$ cat config.mk
export PLATFORM = ihp-sg13g2
export DESIGN_NAME = ps2_event_rx
export DESIGN_NICKNAME = d
export VERILOG_FILES = /design/src/rtl/ps2_pkg.sv /design/src/rtl/ps2_frame_rx.sv /design/src/rtl/ps2_event_rx.sv
export SDC_FILE = /design/constraint.sdc
export NUM_CORES = 1
export LEC_CHECK = 0
export BUFFER_PORTS_ARGS = -buffer_cell sg13g2_buf_2
export CELL_PAD_IN_SITES_DETAIL_PLACEMENT = 1
export CELL_PAD_IN_SITES_GLOBAL_PLACEMENT = 1
export CORE_UTILIZATION = 45
export DETAILED_ROUTE_END_ITERATION = 16
export MAX_ROUTING_LAYER = Metal4
export PLACE_DENSITY = 0.83
export SYNTH_ARGS = -nofsm -noshare
export SYNTH_HDL_FRONTEND = slang
export SYNTH_SLANG_ARGS = --single-unit
$ cat constraint.sdc
create_clock -name clk -period 2.45 [get_ports clk]
set_clock_uncertainty 0.1 [all_clocks]
set_input_delay 0 -clock clk [delete_from_list [all_inputs] [get_ports clk]]
set_output_delay 0 -clock clk [all_outputs]
set_load 0.02 [all_outputs]
$ cat src/rtl/ps2_pkg.sv
`default_nettype none
// +----------------------------------------------------------------------------+
// | Module   : ps2_pkg                                                         |
// | Purpose  : Shared constants and types for the PS/2 keyboard receiver:      |
// |            scancode constants, decoder state encoding, key event layout.   |
// | Ports    : none (package)                                                  |
// | Revision : 1.0  initial release                                            |
// +----------------------------------------------------------------------------+
package ps2_pkg;

  localparam logic [7:0] PS2_E0 = 8'hE0;  // extended-key prefix
  localparam logic [7:0] PS2_F0 = 8'hF0;  // break (release) prefix
  localparam logic [7:0] LSHIFT = 8'h12;
  localparam logic [7:0] RSHIFT = 8'h59;
  localparam logic [7:0] CTRL   = 8'h14;  // left without E0, right with E0
  localparam logic [7:0] ALT    = 8'h11;  // left without E0, right with E0
  localparam logic [7:0] CAPS   = 8'h58;

  localparam int EV_W = 10;

  typedef enum logic [1:0] {
    IDLE   = 2'd0,
    EXT    = 2'd1,
    BRK    = 2'd2,
    EXTBRK = 2'd3
  } dec_state_t;

  typedef struct packed {
    logic       ext;
    logic       brk;
    logic [7:0] code;
  } ps2_event_t;

endpackage
`default_nettype wire

$ cat src/rtl/ps2_frame_rx.sv
`default_nettype none
// +----------------------------------------------------------------------------+
// | Module   : ps2_frame_rx                                                    |
// | Purpose  : PS/2 frame capture. Synchronises the pins, samples data on each |
// |            ps2_clk falling edge, checks start/parity/stop and resyncs the  |
// |            bit counter after a mid-frame stall.                            |
// | Ports    : clk, clrn (async active-low) ; ps2_clk, ps2_data (async pins)   |
// |            rx_byte[7:0], byte_valid (1-cycle), frame_err (1-cycle)         |
// | Revision : 1.0  initial release                                            |
// +----------------------------------------------------------------------------+
module ps2_frame_rx #(
  parameter int SYNC_STAGES    = 3,
  parameter int TIMEOUT_CYCLES = 50000
) (
  input  logic       clk,
  input  logic       clrn,
  input  logic       ps2_clk,
  input  logic       ps2_data,
  output logic [7:0] rx_byte,
  output logic       byte_valid,
  output logic       frame_err
);

  localparam int            TW         = $clog2(TIMEOUT_CYCLES + 1);
  localparam logic [TW-1:0] C_TMO_LAST = TW'(TIMEOUT_CYCLES - 1);

  logic [SYNC_STAGES-1:0] r_clk_sync;
  logic [SYNC_STAGES-1:0] r_data_sync;
  logic                   r_clk_prev;
  logic [3:0]             r_cnt;
  logic [9:0]             r_shift;
  logic [TW-1:0]          r_tmo;
  logic [7:0]             r_byte;
  logic                   r_byte_valid;
  logic                   r_frame_err;

  logic w_clk_s, w_data_s, w_fall, w_frame_ok;

  assign w_clk_s  = r_clk_sync[SYNC_STAGES-1];
  assign w_data_s = r_data_sync[SYNC_STAGES-1];
  assign w_fall   = r_clk_prev & ~w_clk_s;

  // After ten shifts: [0]=start, [8:1]=data LSB first, [9]=parity.
  // The stop bit is the sample arriving on the eleventh edge.
  assign w_frame_ok = ~r_shift[0] & (^r_shift[9:1]) & w_data_s;

  always_ff @(posedge clk or negedge clrn) begin
    if (!clrn) begin
      r_clk_sync   <= '0;
      r_data_sync  <= '0;
      r_clk_prev   <= 1'b0;
      r_cnt        <= 4'd0;
      r_shift      <= '0;
      r_tmo        <= '0;
      r_byte       <= 8'd0;
      r_byte_valid <= 1'b0;
      r_frame_err  <= 1'b0;
    end else begin
      r_clk_sync   <= {r_clk_sync[SYNC_STAGES-2:0], ps2_clk};
      r_data_sync  <= {r_data_sync[SYNC_STAGES-2:0], ps2_data};
      r_clk_prev   <= w_clk_s;
      r_byte_valid <= 1'b0;
      r_frame_err  <= 1'b0;
      if (w_fall) begin
        r_tmo <= '0;
        if (r_cnt == 4'd10) begin
          r_cnt <= 4'd0;
          if (w_frame_ok) begin
            r_byte       <= r_shift[8:1];
            r_byte_valid <= 1'b1;
          end else begin
            r_frame_err  <= 1'b1;
          end
        end else begin
          r_cnt   <= r_cnt + 4'd1;
          r_shift <= {w_data_s, r_shift[9:1]};
        end
      end else if (r_cnt != 4'd0) begin
        // Stalled mid-frame: drop the partial frame so the next start bit lines up.
        if (r_tmo == C_TMO_LAST) begin
          r_cnt       <= 4'd0;
          r_tmo       <= '0;
          r_frame_err <= 1'b1;
        end else begin
          r_tmo <= r_tmo + 1'b1;
        end
      end else begin
        r_tmo <= '0;
      end
    end
  end

  assign rx_byte    = r_byte;
  assign byte_valid = r_byte_valid;
  assign frame_err  = r_frame_err;

endmodule
`default_nettype wire

$ cat src/rtl/ps2_event_rx.sv
`default_nettype none
// +----------------------------------------------------------------------------+
// | Module   : ps2_event_rx                                                    |
// | Purpose  : PS/2 keyboard receiver. Decodes E0/F0 prefixes into key events  |
// |            {ext,brk,code}, queues them in a show-ahead FIFO with a         |
// |            valid/ready pop port, and tracks modifier / CapsLock state.     |
// | Ports    : clk, clrn (async active-low), ps2_clk, ps2_data (async pins)    |
// |            ev_valid/ev_ready, ev_code[7:0], ev_ext, ev_brk : event port    |
// |            mods[3:0] = {caps_lock, alt, ctrl, shift}                       |
// |            level = FIFO occupancy, overflow (sticky), frame_err (pulse)    |
// | Config   : PS2_REPEAT_FILTER_EN - suppress typematic repeats of the last   |
// |            pushed make until that key is released.                         |
// | Revision : 1.0  initial release                                            |
// +----------------------------------------------------------------------------+
module ps2_event_rx
  import ps2_pkg::*;
#(
  parameter int FIFO_DEPTH     = 8,
  parameter int SYNC_STAGES    = 3,
  parameter int TIMEOUT_CYCLES = 50000
) (
  input  logic                        clk,
  input  logic                        clrn,
  input  logic                        ps2_clk,
  input  logic                        ps2_data,
  output logic                        ev_valid,
  input  logic                        ev_ready,
  output logic [7:0]                  ev_code,
  output logic                        ev_ext,
  output logic                        ev_brk,
  output logic [3:0]                  mods,
  output logic [$clog2(FIFO_DEPTH):0] level,
  output logic                        overflow,
  output logic                        frame_err
);

  localparam int          AW     = $clog2(FIFO_DEPTH);
  localparam logic [AW:0] C_FULL = (AW + 1)'(FIFO_DEPTH);

  logic [7:0] rx_byte;
  logic       byte_valid;

  ps2_frame_rx #(
    .SYNC_STAGES    (SYNC_STAGES),
    .TIMEOUT_CYCLES (TIMEOUT_CYCLES)
  ) u_frame_rx (
    .clk        (clk),
    .clrn       (clrn),
    .ps2_clk    (ps2_clk),
    .ps2_data   (ps2_data),
    .rx_byte    (rx_byte),
    .byte_valid (byte_valid),
    .frame_err  (frame_err)
  );

  // ---------------- prefix decoder ----------------
  dec_state_t r_state, w_state_nxt;
  logic       w_emit;
  ps2_event_t w_ev;

  always_ff @(posedge clk or negedge clrn) begin
    if (!clrn) r_state <= IDLE;
    else       r_state <= w_state_nxt;
  end

  always_comb begin
    w_state_nxt = r_state;
    w_emit      = 1'b0;
    w_ev.ext    = 1'b0;
    w_ev.brk    = 1'b0;
    w_ev.code   = rx_byte;
    if (byte_valid) begin
      case (r_state)
        IDLE: begin
          if (rx_byte == PS2_E0)      w_state_nxt = EXT;
          else if (rx_byte == PS2_F0) w_state_nxt = BRK;
          else if (rx_byte != 8'h00 && rx_byte != 8'hFF) w_emit = 1'b1;
        end
        EXT: begin
          if (rx_byte == PS2_F0)      w_state_nxt = EXTBRK;
          else if (rx_byte != PS2_E0) begin
            w_emit   = 1'b1;
            w_ev.ext = 1'b1;
          end
        end
        BRK, EXTBRK: begin
          // A fresh prefix inside a break sequence restarts the sequence.
          if (rx_byte == PS2_E0)      w_state_nxt = EXT;
          else if (rx_byte == PS2_F0) w_state_nxt = BRK;
          else begin
            w_emit   = 1'b1;
            w_ev.ext = (r_state == EXTBRK);
            w_ev.brk = 1'b1;
          end
        end
        default: w_state_nxt = IDLE;
      endcase
      if (w_emit) w_state_nxt = IDLE;
    end
  end

  // ---------------- modifier tracking ----------------
  logic r_lshift, r_rshift, r_lctrl, r_rctrl, r_lalt, r_ralt;
  logic r_caps_held, r_caps_lock;

  always_ff @(posedge clk or negedge clrn) begin
    if (!clrn) begin
      r_lshift    <= 1'b0;
      r_rshift    <= 1'b0;
      r_lctrl     <= 1'b0;
      r_rctrl     <= 1'b0;
      r_lalt      <= 1'b0;
      r_ralt      <= 1'b0;
      r_caps_held <= 1'b0;
      r_caps_lock <= 1'b0;
    end else if (w_emit) begin
      if (!w_ev.ext) begin
        case (w_ev.code)
          LSHIFT: r_lshift <= ~w_ev.brk;
          RSHIFT: r_rshift <= ~w_ev.brk;
          CTRL:   r_lctrl  <= ~w_ev.brk;
          ALT:    r_lalt   <= ~w_ev.brk;
          CAPS: begin
            // Only the first make of a press toggles; typematic repeats do not.
            if (!w_ev.brk && !r_caps_held) r_caps_lock <= ~r_caps_lock;
            r_caps_held <= ~w_ev.brk;
          end
          default: ;
        endcase
      end else begin
        case (w_ev.code)
          CTRL:    r_rctrl <= ~w_ev.brk;
          ALT:     r_ralt  <= ~w_ev.brk;
          default: ;
        endcase
      end
    end
  end

  assign mods = {r_caps_lock, r_lalt | r_ralt, r_lctrl | r_rctrl, r_lshift | r_rshift};

  // ---------------- repeat filter ----------------
  logic w_push;

`ifdef PS2_REPEAT_FILTER_EN
  logic       r_last_vld;
  logic [8:0] r_last_make;
  logic       w_same_key;

  assign w_same_key = r_last_vld & (r_last_make == {w_ev.ext, w_ev.code});
  assign w_push     = w_emit & ~(~w_ev.brk & w_same_key);

  always_ff @(posedge clk or negedge clrn) begin
    if (!clrn) begin
      r_last_vld  <= 1'b0;
      r_last_make <= 9'd0;
    end else if (w_emit) begin
      if (!w_ev.brk) begin
        r_last_vld  <= 1'b1;
        r_last_make <= {w_ev.ext, w_ev.code};
      end else if (w_same_key) begin
        r_last_vld  <= 1'b0;
      end
    end
  end
`else
  assign w_push = w_emit;
`endif

  // ---------------- show-ahead event FIFO ----------------
  ps2_event_t  r_mem [FIFO_DEPTH];
  logic [AW-1:0] r_wr, r_rd;
  logic [AW:0]   r_count;
  logic          r_ovf;
  logic          w_full, w_pop, w_wr_en;
  ps2_event_t    w_head;

  assign ev_valid = (r_count != '0);
  assign w_full   = (r_count == C_FULL);
  assign w_pop    = ev_valid & ev_ready;
  // A simultaneous pop frees the slot, so a push into a full FIFO still lands.
  assign w_wr_en  = w_push & (~w_full | w_pop);

  always_ff @(posedge clk) begin
    if (w_wr_en) r_mem[r_wr] <= w_ev;
  end

  always_ff @(posedge clk or negedge clrn) begin
    if (!clrn) begin
      r_wr    <= '0;
      r_rd    <= '0;
      r_count <= '0;
      r_ovf   <= 1'b0;
    end else begin
      if (w_wr_en) r_wr <= r_wr + 1'b1;
      if (w_pop)   r_rd <= r_rd + 1'b1;
      case ({w_wr_en, w_pop})
        2'b10:   r_count <= r_count + 1'b1;
        2'b01:   r_count <= r_count - 1'b1;
        default: r_count <= r_count;
      endcase
      if (w_push && w_full && !w_pop) r_ovf <= 1'b1;
    end
  end

  // Head is masked while empty so unwritten storage never reaches the port.
  assign w_head   = r_mem[r_rd];
  assign ev_code  = ev_valid ? w_head.code : 8'd0;
  assign ev_ext   = ev_valid & w_head.ext;
  assign ev_brk   = ev_valid & w_head.brk;
  assign level    = r_count;
  assign overflow = r_ovf;

endmodule
`default_nettype wire

## After elaboration in Yosys (flattened, before gate mapping)

Memories as Yosys holds them, arrays and structs flattened.
Cells that the tools add are included.

- Add/subtract/negate cells: 6
- $mul: 0
- Divide/modulo/power cells: 0
- $lt $le $gt $ge: 0
- Equal/unequal tests: 19
- Shift-type cells: 0
- Muxes and demuxes: 39
- Bitwise operators: 18
- Reduce and logical (&&, ||, !) cells: 29

Operator list:

| cell | number |
|---|---|
| $mux 16 | 3 |
| $reduce_and 3->1 | 9 |
| $eq 8x5->1 const B | 3 |
| $mux 1 | 20 |
| $add 16x1->16 const B | 1 |
| $eq 16x16->1 const B | 1 |
| $eq 8x7->1 const B | 2 |
| $eq 8x8->1 const B | 2 |
| $mux 4 | 4 |
| $ne 8x8->1 const B | 2 |
| $mux 2 | 7 |
| $reduce_xor 9->1 | 1 |
| $add 4x1->4 const B | 2 |
| $eq 4x4->1 const B | 2 |
| $mux 8 | 1 |
| $pmux 4 s2 | 1 |
| $reduce_bool 4->1 | 2 |
| $reduce_bool 8->1 | 1 |
| $and 1x1->1 | 7 |
| $not 1->1 | 7 |
| $add 3x1->3 const B | 2 |
| $eq 2x2->1 const B | 3 |
| $reduce_bool 2->1 | 3 |
| $eq 2x1->1 const B | 2 |
| 14 further kinds | 23 |

- Bits in registers: 68
- Latch bits: 0
- Memory bits (writable): 80
- ROM bits: 0
- Bits of input ports: 5
- Output and inout bits: 21
- Logic and storage cells: 134
- Memories: 1

Memory list:

| memory | depth | width | rd ports | clocked after memory_dff | wr ports | line | RTL |
|---|---|---|---|---|---|---|---|
| r_mem | 8 | 10 | 1 | 0 | 1 | ps2_event_rx.sv:171 | `ps2_event_t r_mem [FIFO_DEPTH];` |

## Longest topological paths before layout

Gate-level depths: netlist of the first run.

- Depth in word-level cells: 11
- Mapped depth: 8
- Depth with buffers taken out: 7

## Modules after synthesis

From an unflattened synthesis of the first run, not the netlist that was laid out.

- Cells, all modules: 552
- Area total of the unflattened synthesis: 12742.4 µm²

By module, submodules not included:

| module | instances | cells each | area an instance (µm²) | sequential area each (µm²) |
|---|---|---|---|---|
| ps2_event_rx | 1 | 376 | 8981.2 | 4947.9 |
| ps2_frame_rx | 1 | 176 | 3761.2 | 2302.5 |

## Worst setup path after synthesis of the first run

Ideal clock, no wire load.

- Kind: reg2reg
- From: reg r_count[0], in the netlist level[0]
- To: reg r_count[2], in the netlist level[2]
- Library setup time: 0.124 ns
- Arrival time: 1.229 ns
- Data required time: 2.226 ns
- Slack: 0.997 ns
- Cell stages (with the launch flop): 9
- Buffers on the path: 1
- Period minus slack after synthesis: 1.453 ns
- Cells stage by stage: dfrbpq_1 buf_1 or2_1 nor3_2 inv_1 a221oi_1 and3_1 a221oi_1 xnor2_1

- Longest elaborated chain between the ends: 6
- Elaborated cells between the ends (all ways): 12
- Those cells by class: 2 x add/sub; 3 x eq/ne; 1 x mux; 4 x bitwise; 2 x reduce/logical

RTL lines:

| what | line | RTL |
|---|---|---|
| start, declared | ps2_event_rx.sv:173 | `logic [AW:0] r_count;` |
| start signal, assigned | ps2_event_rx.sv:198 | `2'b10: r_count <= r_count + 1'b1;` |
| start signal, assigned | ps2_event_rx.sv:199 | `2'b01: r_count <= r_count - 1'b1;` |
| start signal, assigned | ps2_event_rx.sv:200 | `default: r_count <= r_count;` |
| $reduce_bool 4->1 * | ps2_event_rx.sv:178 | `assign ev_valid = (r_count != '0);` |
| via ev_valid | ps2_event_rx.sv:26 | `output logic ev_valid,` |
| $and 1x1->1 * | ps2_event_rx.sv:180 | `assign w_pop = ev_valid & ev_ready;` |
| $or 1x1->1 | ps2_event_rx.sv:182 | `assign w_wr_en = w_push & (~w_full \| w_pop);` |
| $and 1x1->1 | ps2_event_rx.sv:182 |  |
| $eq 2x1->1 or $eq 2x2->1 (tied branches) | ps2_event_rx.sv:197 | `case ({w_wr_en, w_pop})` |
| $pmux 4 s2 or $reduce_bool 2->1 (tied branches) | n/a |  |

Mark *: on every way through the listed nets, which the timed path passes. The rest lies on a longest branch.
A chain may end at the register's enable or synchronous reset.

## Worst setup path after layout of the first run

- From: reg u_frame_rx.r_byte[1], in the netlist u_frame_rx.rx_byte[1]
- To: mem r_mem[6][1] in the netlist's numbering

- Longest elaborated chain between the ends: 11
- Elaborated cells between the ends (all ways): 19
- Those cells by class: 4 x eq/ne; 12 x mux; 1 x bitwise; 2 x reduce/logical

RTL lines:

| what | line | RTL |
|---|---|---|
| start, declared | ps2_frame_rx.sv:33 | `logic [7:0] r_byte;` |
| start signal, assigned | ps2_frame_rx.sv:69 | `r_byte <= r_shift[8:1];` |
| $ne 8x8->1 or $reduce_bool 8->1 (tied branches) | ps2_event_rx.sv:77 | `else if (rx_byte != 8'h00 && rx_byte != 8'hFF) w_emit = 1'b1;` |
| $logic_and 1x1->1 | ps2_event_rx.sv:77 |  |
| $mux 1 | ps2_event_rx.sv:77 |  |
| $mux 1 | ps2_event_rx.sv:76 | `else if (rx_byte == PS2_F0) w_state_nxt = BRK;` |
| $mux 1 | ps2_event_rx.sv:75 | `if (rx_byte == PS2_E0) w_state_nxt = EXT;` |
| $pmux 1 s3 | ps2_event_rx.sv:73 | `case (r_state)` |
| $mux 1 (2 in a row) | ps2_event_rx.sv:72 | `if (byte_valid) begin` |
| $and 1x1->1 | ps2_event_rx.sv:182 |  |
| $mux 1 | ps2_event_rx.sv:185 | `if (w_wr_en) r_mem[r_wr] <= w_ev;` |
| $mux 1 (implied by the code) | ps2_event_rx.sv:185 |  |
| end, declared | ps2_event_rx.sv:171 |  |

Several ways; a longest one is shown, not always the timed one. The select of a mux whose other input is x is not followed.

==> metrics, run 1 <==
status=complete, but fails checks; cell taking the most area after synthesis=dfrbpq_1; Worst path top cell family by delay=buffers and inverters; worst vdd ir=approximately 5.4 mV; DR vias/cell=6.303; Setup TNS=0 ns; Syn. warnings=1; Starting Density=0.4609; Syn Area/Cell=22.68 µm²; Post-Syn Instances=571; clock latency on the worst-skew pair=0.37 ns; Metal4 wire len=569 µm; distinct cell type count after synthesis=34; minimum clock period=2.138 ns; P per Cell Area=~500 mW/mm²; grt ovf=0; Tapcells=0; CTS Buf Count=49; Fin. Hold Viols=0; worst-margin pin slew=0.4803 ns; Metal3 WL=between 8000 and 9000 µm; Worst path slowest cell=nor4_2; port bufs=25; static leakage power=841.4 nW; hold crit path type=flip-flop to flip-flop; top-count cell post-synth=dfrbpq_1; total die area=0.04188 mm²; Clock Sinks=approximately 150; #FFs+latches synth=148; Overall Power=7.551 mW; Crit Path Max Fanout=8; # diodes=0; synth cell count leaders=dfrbpq_1 (148), mux2_1 (106), buf_1 (37), nand2_1 (33), nor2_1 (29); Worst setup SP type=flip-flop; initial antenna violation count=0; total wire length=22100 µm; Seq/Total Area, Yosys=0.5598; Max-slew headroom=0.8085; multi-input logic area=0.005033 mm²; Metal2 wire length=12770 µm; unrepaired setup endpoints after global routing=no; max_cap viols=0; Area Overhead vs Synth=17.08%; Reg clk slew, reported paths=~0.030 ns; largest net degree at the start of global routing=17; final RePlAce weighted congestion=0.5621; total I/O pin count=26; # fillers=roughly 1700; DR iter-0 viols=257; synthesized area=0.01295 mm²; CP peak stage delay=0.30 ns; final core utilization=0.5396; Synth Flop Type=dfrbpq_1; num rows=44; Root Buffer=buf_8; Die Width=204.6 µm; hold buffer count at CTS=6; max-fanout violation count=1; Final nets=730; Arrival @ worst endpoint=2.29 ns; # DRC=0; Setup crit end kind=flip-flop; Final ANT Viol Nets=0; top cells by area, synth=dfrbpq_1 (56%), mux2_1 (15%), mux4_1 (5.9%), xnor2_1 (2.9%), buf_8 (2.2%); PostCTS Resize Cnt=0; FMAX=approximately 470 MHz; number of detailed-route iterations in the first pass=4; WL per Instance=roughly 30 µm; Buf/Inv on CP=3; Setup-failing EPs final=0; Setup Buffers After CTS=0; Max Root-Sink Buffers=3; violated checks=fanout limit; # H-tree levels=5; Die Ht=204.6 µm; HPWL Detailed=15790 µm; vias in the first global route=5136; Synth top area share=0.5598; Crit Path Class=flip-flop to flip-flop; critical path's most frequent cell=buf_1; first-pass GRT wire length=35500 µm; area occupied by registers=roughly 0.0073 mm²; Final period util=0.8728; vias=about 4600; GRT Util Overall=0.1016; hold slack=0.09121 ns; CTS tree=built; share of layout cells above drive strength 1=0.1116; max-slew violation count=0; Critical Path RT=about 2.6 ns; CP Cell Sequence=nor4_2, a22oi_1, o21ai_1, buf_1, buf_1, or4_2, buf_1, mux2_1; Core ar.=0.02810 mm²
==> worst register-to-register path, delay by kind of cell, from the launching register on <==
kind                   cells  stage delay, ns
buffers and inverters      3            0.55
and+or+nand+nor            2            0.47
AOI/OAI and AO/OA          2            0.44
DFF                        1            0.25
muxes                      1            0.20
==> power breakdown <==
part | internal (mW) | switching (mW) | total, mW
clock | 1.95 | 0.861 | 2.81
sequential | 3.50 | 0.163 | 3.67
combinational | 0.630 | 0.444 | 1.07
==> layout make-up <==
cell class | count | share of cell area
sequential | 148 | 0.4782
multi-input combinational | 356 | 0.3319
clock buffer | 49 | 0.09920
timing repair buffer | 76 | 0.04308
tie | 80 | 0.03829
inverter | 14 | 0.005026
clock inverter | 12 | 0.004308
==> path summary, 6_finish.rpt <==
| kind | start | end | slack, ns | cells past startpoint |
|---|---|---|---|---|
| max | u_frame_rx.rx_byte[1] | r_mem[6][1] | 0.31 | 8 |
| max reg2reg | u_frame_rx.rx_byte[1] | r_mem[6][1] | 0.31 | 8 |
| min | u_frame_rx.r_clk_sync[1] | u_frame_rx.r_clk_sync[2] | 0.09 | 0 |
| min reg2reg | u_frame_rx.r_clk_sync[1] | u_frame_rx.r_clk_sync[2] | 0.09 | 0 |
| min in group asynchronous | clrn | u_frame_rx.r_tmo[3] | 0.14 | 2 |
| max in group asynchronous | clrn | u_frame_rx.r_data_sync[0] | 1.39 | 5 |
==> through the flow <==
step,area (µm²),setup slack (ns),instances
floorplan,13520,0.9971,650
global placement,13500,0.5146,668
detailed placement,13500,0.3915,668
CTS,15160,0.3551,735
global route,15160,0.1800,735
finish,15160,0.3116,735
==> cell families after synthesis <==
| logic type | Yosys count | synth area share |
|---|---|---|
| flops | 148 | 0.5598 |
| other cells | 1 | 0.0005604 |
| xor+xnor | 33 | 0.03699 |
| buf+inv | 66 | 0.05100 |
| compound gates | 40 | 0.03151 |
| mux | 126 | 0.2073 |
| simple gates | 157 | 0.1128 |
==> state kept, by name (all words and copies together), names as in the netlist <==
register	cells
level	4
overflow	1
r_caps_held	1
r_caps_lock	1
r_lalt	1
r_lctrl	1
r_lshift	1
r_mem	80
r_ralt	1
r_rctrl	1
r_rd	3
r_rshift	1
r_state	2
r_wr	3
u_frame_rx.byte_valid	1
u_frame_rx.frame_err	1
u_frame_rx.r_clk_prev	1
u_frame_rx.r_clk_sync	3
u_frame_rx.r_cnt	4
u_frame_rx.r_data_sync	3
u_frame_rx.r_shift	10
u_frame_rx.r_tmo	16
u_frame_rx.rx_byte	8
==> layer usage <==
metal	global-route usage	vias to the layer above	share of wire
Metal1	-	2371	-
Metal2	0.1975	2181	0.58
Metal3	0.1051	81	0.40
Metal4	0.001062	0	0.026
Metal5	-	-	0
==> cells in the final DEF, fill, tap and decap left out, types with 11 or more instances in the layout <==
cell type,Yosys,layout
dfrbpq_1,148,148
buf_8,12,33
buf_2,2,26
a21oi_1,13,13
buf_1,37,44
tiehi,1,80
xnor2_1,26,26
o21ai_1,15,15
mux4_1,20,20
mux2_1,106,106
nand2b_1,19,19
nor3_1,16,16
nor2_1,29,29
nand2_1,33,33
nor4_1,11,11
buf_16,0,16
inv_1,14,26
No activity file was read; power rests on OpenSTA's default activity.
==> run 2: changes to the inputs <==
--- a/config.mk
+++ b/config.mk
@@ -8,6 +8,7 @@
 export BUFFER_PORTS_ARGS = -buffer_cell sg13g2_buf_2
 export CELL_PAD_IN_SITES_DETAIL_PLACEMENT = 1
 export CELL_PAD_IN_SITES_GLOBAL_PLACEMENT = 1
+export CORE_ASPECT_RATIO = 0.9
 export CORE_UTILIZATION = 45
 export DETAILED_ROUTE_END_ITERATION = 16
 export MAX_ROUTING_LAYER = Metal4
==> constraint.sdc (replaced) <==
create_clock -name clk -period 2 [get_ports clk]
set_clock_uncertainty 0.1 [all_clocks]
set_input_delay 0 -clock clk [delete_from_list [all_inputs] [get_ports clk]]
set_output_delay 0 -clock clk [all_outputs]
set_load 0.02 [all_outputs]
==> run 2 against run 1 <==
Compared with the run above:
- the flow still finishes with violations (fanout limit)
- final cell count up 1.2%
- utilization down 0.19 points
- final area up 0.52%
- flip-flop and latch count unchanged
- global-route usage up 0.061 points
- sequential share of layout area down 0.25 points
- clock power up 22%
- wire length up 1.5%
- hold slack better by 0.0030 ns
- first-iteration DRC count down 26%
- sequential power up 23%
- largest power group unchanged
==> metrics, run 2 (synthesized netlist as in run 1, its figures left out) <==
status=complete, but fails checks; violated checks=fanout limit; first-pass GRT wire length=35810 µm (+0.89%); hold slack=0.09418 ns (+0.002968 ns); minimum clock period=1.981 ns (-0.1571 ns); Root Buffer=buf_8; unrepaired setup endpoints after global routing=yes; PostCTS Resize Cnt=0 (unchanged); Core ar.=0.02835 mm² (+0.88%); Post-DP Area=0.01357 mm² (+0.58%); Final period util=0.9906 (+0.1178); FMAX=504.7 MHz (+7.9%); num rows=42 (-4.5%); GRT Util Overall=0.1022 (+0.0006125); max reg flops=80 (unchanged); Setup WS post-layout=0.01874 ns (-0.2929 ns); final core utilization=0.5376 (-0.001945); Area Overhead vs Synth=17.68%; total wire length=22440 µm (+1.5%); port bufs=25 (unchanged); # DRC=0 (unchanged); number of detailed-route iterations in the first pass=4 (unchanged); Worst setup SP type=flip-flop; multi-input logic area=0.005033 mm² (unchanged); final RePlAce weighted congestion=0.5621 (unchanged); most common cell after layout, fill and taps aside=dfrbpq_1; Tapcells=0 (unchanged); CTS tree=built; reg2reg path depth=7 (-1); Max Root-Sink Buffers=3 (unchanged); Non-Filler Instances=744 (+1.2%); Crit Path Max Fanout=8 (unchanged); Max-slew headroom=0.7861 (-0.02239); Setup crit end kind=flip-flop; hold crit path type=flip-flop to flip-flop; vias=4614 (-0.41%); critical path's most frequent cell=buf_1; RR Endpoint=r_mem[7][6]; Fin. Hold Viols=0 (unchanged); WL per Instance=30.16 µm (+0.30%); # H-tree levels=5 (unchanged); area occupied by registers=0.007250 mm² (unchanged); Worst Setup EP=r_mem[7][6]; Starting Density=0.4569 (-0.004012); commonest non-fill, non-tap cells in the layout=dfrbpq_1 (148), mux2_1 (106), tiehi (80), buf_1 (49); Final Cell Area=0.01524 mm² (+0.52%); P per Cell Area=608.1 mW/mm² (+22%); HPWL Detailed=15880 µm (+0.60%); CP Launch Point=u_frame_rx.rx_byte[1]; Worst Hold Launch=u_frame_rx.r_data_sync[0]; Die Ht=195.9 µm (-4.3%); total I/O pin count=26 (unchanged); Setup WS pre-CTS=0.07584 ns (-0.3157 ns); worst vdd ir=5.534 mV (+3.4%); grt ovf=0 (unchanged); CTS Buf Count=49 (unchanged); # fillers=1712 (+1.1%); vias in the first global route=5022 (-2.2%); Die Width=213.8 µm (+4.5%); clock latency on the worst-skew pair=0.38 ns (about the same); flop-to-flop setup slack=0.02 ns (-0.29 ns); static leakage power=848.8 nW (+0.89%); RR Startpoint=u_frame_rx.rx_byte[1]; total die area=0.04190 mm² (about the same); Final nets=739 (+1.2%); largest register by flop count=r_mem; Reg clk slew, reported paths=0.03 ns (about the same); Clock Sinks=148 (unchanged); CP peak stage delay=0.46 ns (+0.16 ns); Final ANT Viol Nets=0 (unchanged); placed cells=677 (+1.3%); share of layout cells above drive strength 1=0.1156 (+0.004027); Setup-failing EPs final=0 (unchanged); max_cap viols=0 (unchanged); max-fanout violation count=1 (unchanged); max-slew violation count=0 (unchanged); DR iter-0 viols=189 (-26%); Worst path slowest cell=nor3_1; Critical Path RT=2.16 ns (-0.44 ns); Largest regs=r_mem: 80 flops, u_frame_rx.r_tmo: 16 flops, u_frame_rx.r_shift: 10 flops; largest net degree at the start of global routing=17 (unchanged); # diodes=0 (unchanged); DR vias/cell=6.202 (-1.6%); CP Cell Sequence=and4_1, a22oi_1, o21ai_1, buf_1, nor3_1, buf_1, mux2_1; initial antenna violation count=0 (unchanged); Crit Path Class=flip-flop to flip-flop; Arrival @ worst endpoint=2.14 ns (-0.15 ns); worst-margin pin slew=0.5364 ns (+0.05614 ns)
==> run 2: cell types whose count changed in the layout (fill, tap and decap cells not counted), sizes merged <==
| cell | delta |
|---|---|
| buf | +9 |
==> run 2: routing by layer <==
layer	global-route usage	vias to the layer above	wire length, µm
Metal4	0.0005184	0	263
Metal1	-	2400	-
Metal5	-	-	0
Metal3	0.1078	52	8965
Metal2	0.1968	2162	13210
==> run 2: worst max-delay path: cells and delay by family (launching register included) <==
kind / cells / cell delay [ns]
AOI/OAI and AO/OA: 2 / 0.29
buffers and inverters: 2 / 0.43
DFF: 1 / 0.24
muxes: 1 / 0.20
and+or+nand+nor: 2 / 0.60
==> run 2: cell type report <==
type | instances | area share
timing repair buffer | 85 | 0.04798
tie | 80 | 0.03810
clock buffer | 49 | 0.09869
sequential | 148 | 0.4757
multi-input combinational | 356 | 0.3302
inverter | 14 | 0.005000
clock inverter | 12 | 0.004286
==> run 2: metrics by stage <==
| step | setup TNS (ns) | power (mW) |
|---|---|---|
| 2_1_floorplan | 0 | 5.569 |
| 3_3_place_gp | 0 | 5.796 |
| 3_5_place_dp | 0 | 5.848 |
| 4_1_cts | 0 | 9.294 |
| 5_1_grt | -1.852 | 9.562 |
| 6_report | 0 | 9.268 |
==> run 2: worst min path at each step <==
stage          cells past startpoint  slack (ns)                   endpoint
2_1_floorplan                      0       -0.07   u_frame_rx.r_clk_sync[0]
4_1_cts                            2         0.1        u_frame_rx.r_tmo[8]
3_5_place_dp                       1      -0.006   u_frame_rx.r_clk_sync[0]
5_1_grt                            2         0.1       u_frame_rx.r_tmo[11]
6_report                           0        0.09  u_frame_rx.r_data_sync[1]
3_3_place_gp                       1      -0.007  u_frame_rx.r_data_sync[0]
==> run 2: where the power goes <==
group,switching [mW],internal (mW)
Clock,1.05,2.39
Sequential,0.224,4.29
Combinational,0.542,0.771
Total,1.82,7.45
==> run 2: what timing repair did <==
action	CTS	global route
setup endpoints to repair	0	20
setup buffers	0	0
hold endpoints to repair	27	0
hold buffers	6	0
==> run 3: changes to the inputs <==
--- a/config.mk
+++ b/config.mk
@@ -13,6 +13,7 @@
 export DETAILED_ROUTE_END_ITERATION = 16
 export MAX_ROUTING_LAYER = Metal4
 export PLACE_DENSITY = 0.83
+export RECOVER_POWER = 50
 export SYNTH_ARGS = -nofsm -noshare
 export SYNTH_HDL_FRONTEND = slang
 export SYNTH_SLANG_ARGS = --single-unit
==> run 3 against run 2 <==
Compared with the run above:
- sequential power about the same
- hold slack unchanged
- sequential share of layout area up 0.068 points
- fmax up 0.42%
- the flow still finishes with violations (fanout limit)
- final cell count unchanged
- combinational power about the same
- power down 0.14%
- first-iteration DRC count up 6.3%
- final area down 0.14%
- critical path depth unchanged
- count of clock-buffer cells in the layout unchanged
==> metrics, run 3 (synthesized netlist as in run 1, its figures left out) <==
status=complete, but fails checks; violated checks=fanout limit; WL per Instance=30.08 µm (-0.27%); hold path cells=0 (unchanged); max-fanout violation count=1 (unchanged); # diodes=0 (unchanged); placed cells=677 (unchanged); Worst Hold Launch=u_frame_rx.r_data_sync[0]; grt ovf=0 (unchanged); Root Buffer=buf_8; RR Endpoint=r_mem[3][9]; hold slack=0.09418 ns (unchanged); # fillers=1715 (+0.18%); Tapcells=0 (unchanged); Metal2 wire length=13170 µm (-0.30%); first-pass GRT wire length=35810 µm (unchanged); Worst path slowest cell=nor3_1; P per Cell Area=608.1 mW/mm² (about the same); total I/O pin count=26 (unchanged); Final period util=0.9865 (-0.004135); Clock Sinks=148 (unchanged); RR Startpoint=u_frame_rx.rx_byte[1]; Setup TNS=0 ns (unchanged); Max Root-Sink Buffers=3 (unchanged); # DRC=0 (unchanged); Metal4 wire len=219 µm (-17%); DR iter-0 viols=201 (+6.3%); Setup WS pre-CTS=0.07584 ns (unchanged); CP Cell Sequence=and4_1, a22oi_1, o21ai_1, buf_1, nor3_1, buf_2, mux2_1; Die Ht=195.9 µm (unchanged); vias in the first global route=5022 (unchanged); FMAX=506.8 MHz (+0.42%); commonest non-fill, non-tap cells in the layout=dfrbpq_1 (148), mux2_1 (106), tiehi (80), buf_1 (61); total die area=0.04190 mm² (unchanged); Setup crit end kind=flip-flop; Worst setup SP type=flip-flop; Setup-failing EPs final=0 (unchanged); unrepaired setup endpoints after global routing=yes; Area Overhead vs Synth=17.51%; HPWL Detailed=15880 µm (unchanged); Final nets=739 (unchanged); Starting Density=0.4569 (unchanged); PostCTS Resize Cnt=0 (unchanged); Final ANT Viol Nets=0 (unchanged); static leakage power=849.5 nW (about the same); Core ar.=0.02835 mm² (unchanged); DR vias/cell=6.220 (+0.30%); worst-margin pin slew=0.5292 ns (-0.007185 ns); Crit Path Class=flip-flop to flip-flop; num rows=42 (unchanged); max reg flops=80 (unchanged); Die Width=213.8 µm (unchanged); GRT Util Overall=0.1022 (unchanged); CTS tree=built; Max-slew headroom=0.7889 (+0.002865); clock latency on the worst-skew pair=0.38 ns (about the same); flop-to-flop setup slack=0.03 ns (about the same); hold crit path type=flip-flop to flip-flop; worst vdd ir=5.532 mV (about the same); Setup WS post-layout=0.02701 ns (+0.008270 ns); # H-tree levels=5 (unchanged); Overall Power=9.255 mW (-0.14%); Reg clk slew, reported paths=0.03 ns (about the same); max_cap viols=0 (unchanged); max-slew violation count=0 (unchanged); CP peak stage delay=0.46 ns (about the same); reg2reg path depth=7 (unchanged); final RePlAce weighted congestion=0.5621 (unchanged); number of detailed-route iterations in the first pass=4 (unchanged); Metal3 WL=8987 µm (+0.25%); share of layout cells above drive strength 1=0.09946 (-0.01613); Worst Hold Path EP=u_frame_rx.r_data_sync[1]; CP Launch Point=u_frame_rx.rx_byte[1]; Critical Path RT=2.15 ns (about the same); most common cell after layout, fill and taps aside=dfrbpq_1; port bufs=25 (unchanged); largest net degree at the start of global routing=17 (unchanged); total wire length=22380 µm (-0.27%); Crit Path Max Fanout=8 (unchanged); Non-Filler Instances=744 (unchanged); vias=4628 (+0.30%); initial antenna violation count=0 (unchanged); Fin. Hold Viols=0 (unchanged); largest register by flop count=r_mem; Largest regs=r_mem: 80 flops, u_frame_rx.r_tmo: 16 flops, u_frame_rx.r_shift: 10 flops; Arrival @ worst endpoint=2.12 ns (-0.02 ns); CTS Buf Count=49 (unchanged); minimum clock period=1.973 ns (-0.008270 ns)
-- run 3: final cells by class --
| class | instances | area, µm² | area share |
|---|---|---|---|
| tie | 80 | 580.6 | 0.03815 |
| clock buffer | 49 | 1504 | 0.09883 |
| multi-input combinational | 356 | 5033 | 0.3307 |
| sequential | 148 | 7250 | 0.4764 |
| inverter | 14 | 76.20 | 0.005007 |
| clock inverter | 12 | 65.32 | 0.004292 |
| timing repair buffer | 85 | 709.4 | 0.04661 |
-- run 3: worst max-delay path: cells and delay by family (launching register included) --
family / cells / cell delay, ns
AO/OA/AOI/OAI: 2 / 0.29
AND/OR/NAND/NOR: 2 / 0.60
flip-flops: 1 / 0.24
buffers and inverters: 2 / 0.42
multiplexers: 1 / 0.18
-- run 3: worst max-delay path by stage --
stage | endpoint | slack (ns) | cells after the start
after floorplan | level[2] | 0.55 | 8
after global placement | r_mem[7][3] | 0.08 | 7
after detailed placement | r_mem[7][3] | 0.08 | 7
after CTS | r_mem[7][3] | 0.06 | 7
final | r_mem[3][9] | 0.03 | 7
after global routing | r_mem[7][3] | -0.12 | 7
-- run 3: layer usage --
layer   up-vias  global-route usage  share of wire
Metal1     2400                   -              -
Metal2     2187              0.1968           0.59
Metal3       41              0.1078           0.40
Metal4        0           0.0005184         0.0098
Metal5        -                   -              0
-- run 3: metrics by stage --
step	utilization	area [µm²]
after floorplan	-	13520
after global placement	0.4788	13570
after detailed placement	0.4788	13570
after CTS	0.5376	15240
after global routing	0.5369	15220
final	0.5369	15220
-- run 3: where the power goes --
group / switching, mW / internal [mW]
registers: 0.223 / 4.29
clock network: 1.05 / 2.39
logic: 0.541 / 0.764
total: 1.81 / 7.44
-- run 3: timing repair --
action | CTS | global route
endpoints found under the setup margin | 0 | 20
hold endpoints to repair | 27 | 0
setup buffers | 0 | 0
hold buffers | 6 | 0
